This run uses the ASAP7 PDK with modified .lib files. The gates' delay, capacitance and power values were changed, so the results differ from those of the original ASAP7. The other PDK files (.lef, .gds, wire RC) are unchanged.

### config.mk
export PLATFORM = asap7
export DESIGN_NAME = chk_table
export DESIGN_NICKNAME = d
export VERILOG_FILES = /design/src/rtl/mem_write_checker_chk_table.sv
export SDC_FILE = /design/constraint.sdc
export NUM_CORES = 1
export LEC_CHECK = 0
export BUFFER_PORTS_ARGS = -buffer_cell BUFx4_ASAP7_75t_R
export CORE_MARGIN = 0.5
export CORE_UTILIZATION = 53
export CORNER = WC
export CTS_CLUSTER_DIAMETER = 20
export DETAILED_ROUTE_END_ITERATION = 8
export PLACE_DENSITY = 0.78
export SYNTH_ARGS = -nofsm -noshare
export SYNTH_HDL_FRONTEND = slang
export SYNTH_SLANG_ARGS = --single-unit
export WC_NLDM_LIB_FILES = /design/modified/asap7sc7p5t_AO_RVT_SS_nldm_211120.lib /design/modified/asap7sc7p5t_INVBUF_RVT_SS_nldm_220122.lib /design/modified/asap7sc7p5t_OA_RVT_SS_nldm_211120.lib /design/modified/asap7sc7p5t_SIMPLE_RVT_SS_nldm_211120.lib /design/modified/asap7sc7p5t_SEQ_RVT_SS_nldm_220123.lib
### constraint.sdc
# times in ps, capacitances in fF
create_clock -name clk -period 273 [get_ports clk]
set_input_delay 0 -clock clk [delete_from_list [all_inputs] [get_ports clk]]
set_output_delay 0 -clock clk [all_outputs]
set_load 0.5 [all_outputs]
### src/rtl/mem_write_checker_chk_table.sv
// Expected-value table: one synchronous write port, one combinational read port.
module chk_table #(
  parameter int WIDTH   = 8,
  parameter int DEPTH   = 4,
  parameter int IDXBITS = 2
) (
  input  logic               clk,
  input  logic               reset,
  input  logic               we,
  input  logic [IDXBITS-1:0] wr_idx,
  input  logic [WIDTH-1:0]   wr_data,
  input  logic [IDXBITS-1:0] rd_idx,
  output logic [WIDTH-1:0]   rd_data
);

  logic [DEPTH-1:0][WIDTH-1:0] mem;

  for (genvar g = 0; g < DEPTH; g++) begin : g_ent
    always_ff @(posedge clk) begin
      if (reset)                                mem[g] <= '0;
      else if (we && wr_idx == IDXBITS'(g))     mem[g] <= wr_data;
    end
  end

  assign rd_data = mem[rd_idx];

endmodule

### asap7_excerpts/config.mk
# Excerpt of asap7/config.mk
# A value set with ?= is a default, which the design's own settings replace.
export DONT_USE_CELLS          = *x1p*_ASAP7* *xp*_ASAP7*
export DONT_USE_CELLS          += SDF* ICG*
export MIN_ROUTING_LAYER       ?= M2
export MIN_CLK_ROUTING_LAYER   ?= M4
export MAX_ROUTING_LAYER       ?= M7
### asap7_excerpts/tech.lef
# Excerpt of asap7/lef/asap7_tech_1x_201209.lef
LAYER M2
  TYPE ROUTING ;
  DIRECTION HORIZONTAL ;
  WIDTH 0.018 ;
  PITCH 0.045 0.036 ;
END M2
LAYER M3
  TYPE ROUTING ;
  DIRECTION VERTICAL ;
  PITCH 0.036 ;
  WIDTH 0.018 ;
END M3
LAYER M4
  TYPE ROUTING ;
  DIRECTION HORIZONTAL ;
  PITCH 0.048 ;
  WIDTH 0.024 ;
END M4
LAYER M5
  TYPE ROUTING ;
  DIRECTION VERTICAL ;
  PITCH 0.048 ;
  WIDTH 0.024 ;
END M5
LAYER M6
  TYPE ROUTING ;
  DIRECTION HORIZONTAL ;
  PITCH 0.064 ;
  WIDTH 0.032 ;
END M6
LAYER M7
  TYPE ROUTING ;
  DIRECTION VERTICAL ;
  PITCH 0.064 ;
  WIDTH 0.032 ;
  TYPE ROUTING ;
  DIRECTION VERTICAL ;
END M7
# Excerpt of asap7/lef/asap7sc7p5t_28_R_1x_220121a.lef
SITE asap7sc7p5t
  CLASS CORE ;
  SIZE 0.054 BY 0.270 ;
END asap7sc7p5t
### asap7_excerpts/setRC.tcl
# Excerpt of asap7/setRC.tcl
# kohm/um and fF/um, for estimates until the routed wires are extracted.
set_layer_rc -layer M2 -resistance 4.62311E-02 -capacitance 1.84542E-01
set_layer_rc -layer M3 -resistance 3.63251E-02 -capacitance 1.53955E-01
set_layer_rc -layer M4 -resistance 2.03083E-02 -capacitance 1.89434E-01
set_layer_rc -layer M5 -resistance 1.93005E-02 -capacitance 1.71593E-01
set_layer_rc -layer M6 -resistance 1.18619E-02 -capacitance 1.76146E-01
set_layer_rc -layer M7 -resistance 1.25311E-02 -capacitance 1.47030E-01
set_wire_rc -signal -resistance 3.23151E-02 -capacitance 1.73323E-01
set_wire_rc -clock -resistance 5.13971E-02 -capacitance 1.44549E-01
### asap7_excerpts/modified/cells.lib
/* modified .lib: these are not the original PDK's values */
/* An excerpt, not the whole library; the values are the modified ones that the flow read. Cells:
   for some kinds of gate, the type with the most instances after synthesis. Some cells of the worst
   setup path after synthesis are included. Some of that path's arcs have their delay table, with
   only the index points near the path's slews and loads. Of an arc's conditions, only those that
   set its delay on the path are kept. Further tables are examples, with their first few index
   points only. Units and nominal conditions, the same in each file, are given once. Everything else
   is left out. */
/* /design/modified/asap7sc7p5t_AO_RVT_SS_nldm_211120.lib (modified) */
library (asap7sc7p5t_AO_RVT_SS_nldm_211120) {
  delay_model : table_lookup;
  capacitive_load_unit (1,ff);
  leakage_power_unit : "1pW";
  time_unit : "1ps";
  voltage_unit : "1V";
  nom_voltage : 0.63;
  lu_table_template (delay_template_7x7_x1) {
    variable_1 : input_net_transition;
    variable_2 : total_output_net_capacitance;
  }
  power_lut_template (power_template_7x7_x1) {
    variable_1 : input_transition_time;
    variable_2 : total_output_net_capacitance;
  }
  cell (AO21x1_ASAP7_75t_R) {
    area : 0.08748;
    leakage_power () {
      value : 2680.56;
    }
    pin (Y) {
      direction : output;
      function : "(A1 * A2) + (B)";
      timing () {
        related_pin : "B";
        timing_sense : positive_unate;
        timing_type : combinational;
        when : "(!A1 * A2)";
        cell_rise (delay_template_7x7_x1) {
          index_1 ("20, 40");
          index_2 ("0.72, 1.44");
          values ( \
            "32.0046, 38.3063", \
            "39.2663, 45.6575" \
          );
        }
      }
      internal_power () {
        related_pin : "B";
        when : "(!A1 * !A2)";
        rise_power (power_template_7x7_x1) {
          index_1 ("5, 10, 20");
          index_2 ("0.72, 1.44");
          values ( \
            "0.131282, 0.135589", \
            "0.127479, 0.131953", \
            "0.120487, 0.124445" \
          );
        }
      }
    }
    pin (A1) {
      direction : input;
      capacitance : 0.720308;
    }
    pin (A2) {
      direction : input;
      capacitance : 0.739553;
    }
    pin (B) {
      direction : input;
      capacitance : 0.740797;
    }
  }
}
/* /design/modified/asap7sc7p5t_INVBUF_RVT_SS_nldm_220122.lib (modified) */
library (asap7sc7p5t_INVBUF_RVT_SS_nldm_211120) {
  lu_table_template (delay_template_7x7_x1) {
    variable_1 : input_net_transition;
    variable_2 : total_output_net_capacitance;
  }
  cell (BUFx2_ASAP7_75t_R) {
    area : 0.0729;
    leakage_power () {
      value : 3074.02;
    }
    pin (Y) {
      direction : output;
      function : "A";
    }
    pin (A) {
      direction : input;
      capacitance : 0.63819;
    }
  }
  cell (BUFx3_ASAP7_75t_R) {
    area : 0.08748;
    pin (Y) {
      direction : output;
      function : "A";
      timing () {
        related_pin : "A";
        timing_sense : positive_unate;
        timing_type : combinational;
        cell_rise (delay_template_7x7_x1) {
          index_1 ("20, 40");
          index_2 ("1.44, 2.88, 5.76");
          values ( \
            "37.186, 42.3016, 51.4735", \
            "46.3726, 51.5471, 60.6777" \
          );
        }
      }
    }
    pin (A) {
      direction : input;
      capacitance : 0.740511;
    }
  }
  cell (BUFx6f_ASAP7_75t_R) {
    area : 0.1458;
    pin (Y) {
      direction : output;
      function : "A";
      timing () {
        related_pin : "A";
        timing_sense : positive_unate;
        timing_type : combinational;
        cell_fall (delay_template_7x7_x1) {
          index_1 ("5, 10");
          index_2 ("5.76, 11.52");
          values ( \
            "36.7387, 44.4557", \
            "39.241, 46.8907" \
          );
        }
      }
    }
    pin (A) {
      direction : input;
      capacitance : 1.41024;
    }
  }
  cell (INVx1_ASAP7_75t_R) {
    area : 0.04374;
    leakage_power () {
      value : 1195.1;
    }
    pin (Y) {
      direction : output;
      function : "!A";
    }
    pin (A) {
      direction : input;
      capacitance : 0.810272;
    }
  }
  cell (INVx2_ASAP7_75t_R) {
    area : 0.05832;
    pin (Y) {
      direction : output;
      function : "!A";
      timing () {
        related_pin : "A";
        timing_sense : negative_unate;
        timing_type : combinational;
        cell_rise (delay_template_7x7_x1) {
          index_1 ("20, 40, 80");
          index_2 ("1.44, 2.88, 5.76");
          values ( \
            "16.3059, 21.9092, 32.3956", \
            "21.5873, 29.4285, 40.8659", \
            "28.5181, 39.3814, 55.4866" \
          );
        }
      }
    }
    pin (A) {
      direction : input;
      capacitance : 1.5531;
    }
  }
}
/* /design/modified/asap7sc7p5t_OA_RVT_SS_nldm_211120.lib (modified) */
library (asap7sc7p5t_OA_RVT_SS_nldm_211120) {
  lu_table_template (delay_template_7x7_x1) {
    variable_1 : input_net_transition;
    variable_2 : total_output_net_capacitance;
  }
  power_lut_template (power_template_7x7_x1) {
    variable_1 : input_transition_time;
    variable_2 : total_output_net_capacitance;
  }
  cell (OA211x2_ASAP7_75t_R) {
    area : 0.11664;
    leakage_power () {
      value : 2199.83;
    }
    pin (Y) {
      direction : output;
      function : "(A1 * B * C) + (A2 * B * C)";
      timing () {
        related_pin : "A1";
        timing_sense : positive_unate;
        timing_type : combinational;
        cell_rise (delay_template_7x7_x1) {
          index_1 ("5, 10, 20");
          index_2 ("1.44, 2.88, 5.76");
          values ( \
            "40.1039, 47.0199, 58.5967", \
            "41.5747, 48.4737, 60.0645", \
            "44.7137, 51.6328, 63.2033" \
          );
        }
      }
      internal_power () {
        related_pin : "C";
        when : "(!A1 * A2 * B)";
        rise_power (power_template_7x7_x1) {
          index_1 ("5, 10, 20");
          index_2 ("1.44, 2.88, 5.76");
          values ( \
            "0.14853, 0.152422, 0.157957", \
            "0.147832, 0.151735, 0.157321", \
            "0.146602, 0.150816, 0.156323" \
          );
        }
      }
    }
    pin (A1) {
      direction : input;
      capacitance : 0.447993;
    }
    pin (A2) {
      direction : input;
      capacitance : 0.476589;
    }
    pin (B) {
      direction : input;
      capacitance : 0.361293;
    }
    pin (C) {
      direction : input;
      capacitance : 0.371404;
    }
  }
}
/* /design/modified/asap7sc7p5t_SIMPLE_RVT_SS_nldm_211120.lib (modified) */
library (asap7sc7p5t_SIMPLE_RVT_SS_nldm_211120) {
  lu_table_template (delay_template_7x7_x1) {
    variable_1 : input_net_transition;
    variable_2 : total_output_net_capacitance;
  }
  cell (AND5x1_ASAP7_75t_R) {
    area : 0.11664;
    leakage_power () {
      value : 1969.93;
    }
    pin (Y) {
      direction : output;
      function : "(A * B * C * D * E)";
      timing () {
        related_pin : "E";
        timing_sense : positive_unate;
        timing_type : combinational;
        cell_rise (delay_template_7x7_x1) {
          index_1 ("10, 20, 40, 80");
          index_2 ("5.76, 11.52");
          values ( \
            "137.486, 193.38", \
            "140.393, 196.315", \
            "145.208, 201.144", \
            "153.291, 209.244" \
          );
        }
      }
    }
    pin (A) {
      direction : input;
      capacitance : 0.553178;
    }
    pin (B) {
      direction : input;
      capacitance : 0.498049;
    }
    pin (C) {
      direction : input;
      capacitance : 0.496526;
    }
    pin (D) {
      direction : input;
      capacitance : 0.496195;
    }
    pin (E) {
      direction : input;
      capacitance : 0.539918;
    }
  }
  cell (NAND2x1_ASAP7_75t_R) {
    area : 0.08748;
    leakage_power () {
      value : 1111.69;
    }
    pin (Y) {
      direction : output;
      function : "(!A) + (!B)";
      timing () {
        related_pin : "A";
        timing_sense : negative_unate;
        timing_type : combinational;
        cell_rise (delay_template_7x7_x1) {
          index_1 ("5, 10, 20");
          index_2 ("0.72, 1.44, 2.88");
          values ( \
            "19.3231, 25.4502, 37.4463", \
            "21.4456, 27.6253, 39.6712", \
            "26.0124, 32.1546, 44.2008" \
          );
        }
      }
    }
    pin (A) {
      direction : input;
      capacitance : 1.05438;
    }
    pin (B) {
      direction : input;
      capacitance : 1.05387;
    }
  }
  cell (NOR2x1_ASAP7_75t_R) {
    area : 0.08748;
    leakage_power () {
      value : 2326.35;
    }
    pin (Y) {
      direction : output;
      function : "(!A * !B)";
      timing () {
        related_pin : "A";
        timing_sense : negative_unate;
        timing_type : combinational;
        cell_rise (delay_template_7x7_x1) {
          index_1 ("5, 10, 20");
          index_2 ("0.72, 1.44, 2.88");
          values ( \
            "22.0326, 29.3798, 43.9137", \
            "24.6113, 32.013, 46.6067", \
            "29.0755, 36.5324, 51.2149" \
          );
        }
      }
    }
    pin (A) {
      direction : input;
      capacitance : 1.11884;
    }
    pin (B) {
      direction : input;
      capacitance : 1.13723;
    }
  }
  cell (OR3x1_ASAP7_75t_R) {
    area : 0.08748;
    leakage_power () {
      value : 1526.21;
    }
    pin (Y) {
      direction : output;
      function : "(A) + (B) + (C)";
      timing () {
        related_pin : "A";
        timing_sense : positive_unate;
        timing_type : combinational;
        cell_rise (delay_template_7x7_x1) {
          index_1 ("5, 10, 20");
          index_2 ("0.72, 1.44");
          values ( \
            "31.3788, 39.3282", \
            "34.2235, 42.2119", \
            "39.8965, 47.8426" \
          );
        }
      }
    }
    pin (A) {
      direction : input;
      capacitance : 0.52172;
    }
    pin (B) {
      direction : input;
      capacitance : 0.485358;
    }
    pin (C) {
      direction : input;
      capacitance : 0.485853;
    }
  }
}
/* /design/modified/asap7sc7p5t_SEQ_RVT_SS_nldm_220123.lib (modified) */
library (asap7sc7p5t_SEQ_RVT_SS_nldm_220123) {
  lu_table_template (delay_template_7x7) {
    variable_1 : input_net_transition;
    variable_2 : total_output_net_capacitance;
  }
  power_lut_template (passive_power_template_7x1) {
    variable_1 : input_transition_time;
  }
  cell (DFFHQNx1_ASAP7_75t_R) {
    area : 0.2916;
    leakage_power () {
      value : 3494.55;
    }
    pin (QN) {
      direction : output;
      function : "IQN";
      timing () {
        related_pin : "CLK";
        timing_sense : non_unate;
        timing_type : rising_edge;
        cell_rise (delay_template_7x7) {
          index_1 ("5, 10, 20");
          index_2 ("0.72, 1.44");
          values ( \
            "99.2066, 110.21", \
            "101.809, 112.805", \
            "107.108, 118.097" \
          );
        }
      }
    }
    pin (CLK) {
      direction : input;
      capacitance : 0.473436;
      internal_power () {
        when : "(!D * !QN)";
        fall_power (passive_power_template_7x1) {
          index_1 ("5, 10");
          values ( \
            "0.699518, 0.696258" \
          );
        }
      }
    }
    pin (D) {
      direction : input;
      capacitance : 0.55621;
    }
    ff (IQN,IQNN) {
      clocked_on : "CLK";
      next_state : "!D";
    }
  }
}
The following results are with the modified .lib, not the original.
Cells and area after synthesis, for the excerpt's cell types
{"lib_cell": "DFFHQNx1", "n": 32, "total_area_um2": 9.331}
{"lib_cell": "OA211x2", "n": 32, "total_area_um2": 3.732}
{"lib_cell": "INVx1", "n": 28, "total_area_um2": 1.225}
{"lib_cell": "AO21x1", "n": 24, "total_area_um2": 2.100}
{"lib_cell": "NAND2x1", "n": 16, "total_area_um2": 1.400}
{"lib_cell": "NOR2x1", "n": 16, "total_area_um2": 1.400}
{"lib_cell": "BUFx2", "n": 16, "total_area_um2": 1.166}
{"lib_cell": "BUFx3", "n": 15, "total_area_um2": 1.312}
{"lib_cell": "OR3x1", "n": 9, "total_area_um2": 0.787}
{"lib_cell": "BUFx6f", "n": 8, "total_area_um2": 1.166}
{"lib_cell": "AND5x1", "n": 8, "total_area_um2": 0.933}
{"lib_cell": "INVx2", "n": 1, "total_area_um2": 0.058}
{"lib_cell": "other types (5)", "n": 12, "total_area_um2": 1.502}
{"lib_cell": "total", "n": 217, "total_area_um2": 26.113}

Worst setup path after synthesis, arc by arc
No wires, ideal clock.
{"block": "synth_path_start", "kind": "input port to flip-flop", "port_arrival_ps": 0.0}
{"lib_cell": "BUFx6f", "arc": "A to Y", "edges": "fall to fall", "input_slew_ps": 0.0, "output_load_fF": 10.63, "arc_delay_ps": 40.8}
{"lib_cell": "INVx2", "arc": "A to Y", "edges": "fall to rise", "input_slew_ps": 34.2, "output_load_fF": 3.10, "arc_delay_ps": 28.1}
{"lib_cell": "BUFx3", "arc": "A to Y", "edges": "rise to rise", "input_slew_ps": 33.9, "output_load_fF": 4.73, "arc_delay_ps": 54.6}
{"lib_cell": "AND5x1", "arc": "E to Y", "edges": "rise to rise", "input_slew_ps": 39.7, "output_load_fF": 0.74, "arc_delay_ps": 96.3}
{"lib_cell": "AO21x1", "arc": "B to Y", "edges": "rise to rise", "input_slew_ps": 39.4, "output_load_fF": 0.56, "arc_delay_ps": 37.6}
{"block": "synth_capture", "arrival_time_ps": 257.5, "required_ps": 229.8, "setup_slack_ps": -27.7}

The following results are with the modified .lib, not the original.
==> results.cfg <==
[status]
status = complete, but fails checks
violations = setup timing

[synthesis]
ys_types = 17
ys_ff_latch = 32
avgSynthCellArea_um2 = 0.120
synth_top_area_share_pct = 35.7
ys_async_sr_fraction_pct = 0
synth_fp_nets = 232
syn-cell-area_um2 = 26.1
synthCells = 217
synthFlopType = DFFHQNx1
yosysWarnings = 1
yosys.area.top_type = DFFHQNx1
ys_seq_area_share_pct = 35.7
synth_area_leaders = DFFHQNx1, OA211x2, AO21x1
synthTopCellsByCount = DFFHQNx1, OA211x2, INVx1, AO21x1

[cts]
tritoncts = built
cts_buffer_depth = 2
cts-root-buf = BUFx2
numCtsBuffers = 5
clkTransAtPathRegs_ps = 62
cts_max_level = 2
clk_latency_ps = 114
cts_sinks = 32

[sta]
setup_tns_ps = -1810
setup_viol = 28
finalCritPeriodShare_pct = 170
grt_setup_unrepaired = yes
fin_ws_ps = -192
fmax_ghz = 2.15
slew_headroom_pct = 48.2
finalCriticalPeriod_ps = 465
fin_hold_ws_ps = 4.91
skew_ps = 0
timing_max_transition_violations_final = 0
worst_pin_slew_ps = 166
hold_viol = 0

[finish]
regMostFlops = mem
nets = 277
largest_registers = mem (32)
drive_gt1_share_pct = 47.9
largest_reg_flops = 32
final_cells = 313
antenna_cells = 0
area_growth_syn_to_layout_pct = 20.9

[min_path]
min_from = reset
hold_depth = 4
holdCritPathClass = in2reg

[power_and_ir_drop]
switching_share_pct = 19.4
leakagePower_nw = 572
pwr-share-comb_pct = 20.2
seq_power_share_pct = 54.2
power_switching_uw = 65.2
clockPowerShare_pct = 25.5
p_int_uw = 270
vdd_ir_drop_max_uv = 2350
power_per_cell_area_nw_per_um2 = 10600

[placed_design]
gp_congestion = 0.526
numPortBuffers = 22
dp_hpwl_um = 335
dp_cells = 286

[drt]
drtIter0Drc = 88
drcViolationCount = 0
ant_nets = 0
dr.pass1.iters = 4
routedWlPerCell_um = 1.58
num_vias = 1989
routed_wl_um = 494
viasPerCell = 6.35

[worst_setup_path]
critPathMaxFanout = 2
max_stage_delay_ps = 146
crit_family = flip-flops
start_kind = flip-flop
critPathRequiredTime_ps = 273
crit_arrival_ps = 465
cp.depth = 4
end_kind = output pin
cpMostUsedCell = AO21x1
r2r_cells = 3
r2r_start = mem[9]
cp.buffers_inverters = 1
path_cells = NOR2x1 -> AO21x1 -> AO21x1 -> BUFx4f
startpoint = mem[13]
cp_slowest_cell = DFFHQNx1
criticalPathCategory = reg2out

[global_route]
grt_overflow_total = 0
track_usage_pct = 9.85
grt_pass1_vias = 1862
grt_pass1_wl_um = 808
grt_start_max_net_pins = 31

[floorplanning]
die_h_um = 8.02
initial_core_util_pct = 55.5
core-area_um2 = 47.0
die_area_um2 = 64.3
io_pins = 23
die_w_um = 8.02
rows = 25

[run]
drv_cap = 0
[cell type report]
class / count / area, um^2
Inverter: 29 / 1.37
Fill cell: 228 / 15.4
Clock buffer: 8 / 0.685
Tap cell: 50 / 1.46
Timing Repair Buffer: 77 / 6.88
Multi-Input combinational cell: 117 / 11.9
Sequential cell: 32 / 9.33
[cells by family (layout without fill, tap and decap cells)]
family / Yosys count / in the layout / share of synthesized area, %
flip-flops: 32 / 32 / 35.7
buffers and inverters: 68 / 114 / 18.9
AND/OR/NAND/NOR: 61 / 61 / 23.1
AO/OA/AOI/OAI: 56 / 56 / 22.3
[repair_timing]
item / 4_1_cts / 5_1_grt
hold endpoints to repair: 16 / 0
hold buffers: 17 / 0
setup endpoints to repair: 26 / 28
setup buffers: 3 / 12
pin swaps: 4 / 10
gates resized for setup: 25 / 14
[metrics by stage]
| stage | total power [mW] | setup slack [ps] | instance area (um^2) | util (%) |
|---|---|---|---|---|
| floorplan | 0.238 | -9.61 | 26.6 | - |
| global placement | 0.249 | -63.4 | 29.1 | 61.9 |
| detailed placement | 0.249 | -59.6 | 29.1 | 61.9 |
| CTS | 0.336 | -197 | 31.5 | 66.9 |
| global route | 0.342 | -210 | 31.6 | 67.2 |
| finish | 0.336 | -192 | 31.6 | 67.2 |
[power by group through the flow]
| stage | sequential [mW] | clock [mW] | combinational (mW) |
|---|---|---|---|
| final | 0.182 | 0.0858 | 0.0680 |
| after global routing | 0.183 | 0.0893 | 0.0701 |
| after CTS | 0.182 | 0.0861 | 0.0671 |
| after detailed placement | 0.189 | 0 | 0.0596 |
| after global placement | 0.189 | 0 | 0.0594 |
| after floorplan | 0.189 | 0 | 0.0487 |
[metal layers]
| layer | vias to the layer above | wire length (um) | global-route usage [%] |
|---|---|---|---|
| M5 | 0 | 10 | 2.32 |
| M2 | 1051 | 193 | 22.1 |
| M4 | 15 | 43 | 3.15 |
| M1 | 810 | - | - |
| M3 | 113 | 247 | 20.0 |
| M6 | 0 | 0 | 0 |
| M7 | - | 0 | 0 |
[cell usage in the layout (no fill, tap or decap), types with 2 or more instances in the layout]
cell type,synthesis,routed
BUFx3,15,25
INVx2,1,4
BUFx4,0,14
BUFx6f,8,2
DFFHQNx1,32,32
OR4x1,8,8
AND5x1,8,8
INVx1,28,24
AO21x1,24,24
NOR2x1,16,16
OA211x2,32,32
OR3x1,9,9
BUFx4f,0,8
BUFx2,16,35
NAND2x1,16,16
[final timing paths]
check / end / slack (ps)
max: rd_data[5] / -192
min: mem[31] / 5
max reg2reg: mem[9] / -35
min reg2reg: mem[2] / 148
[worst register-to-register path: stages (launching register included)]
cell and delay (ps):
DFFHQNx1 146, BUFx2 65, NOR2x1 31, AO21x1 47
(Power assumes the default switching activity.)
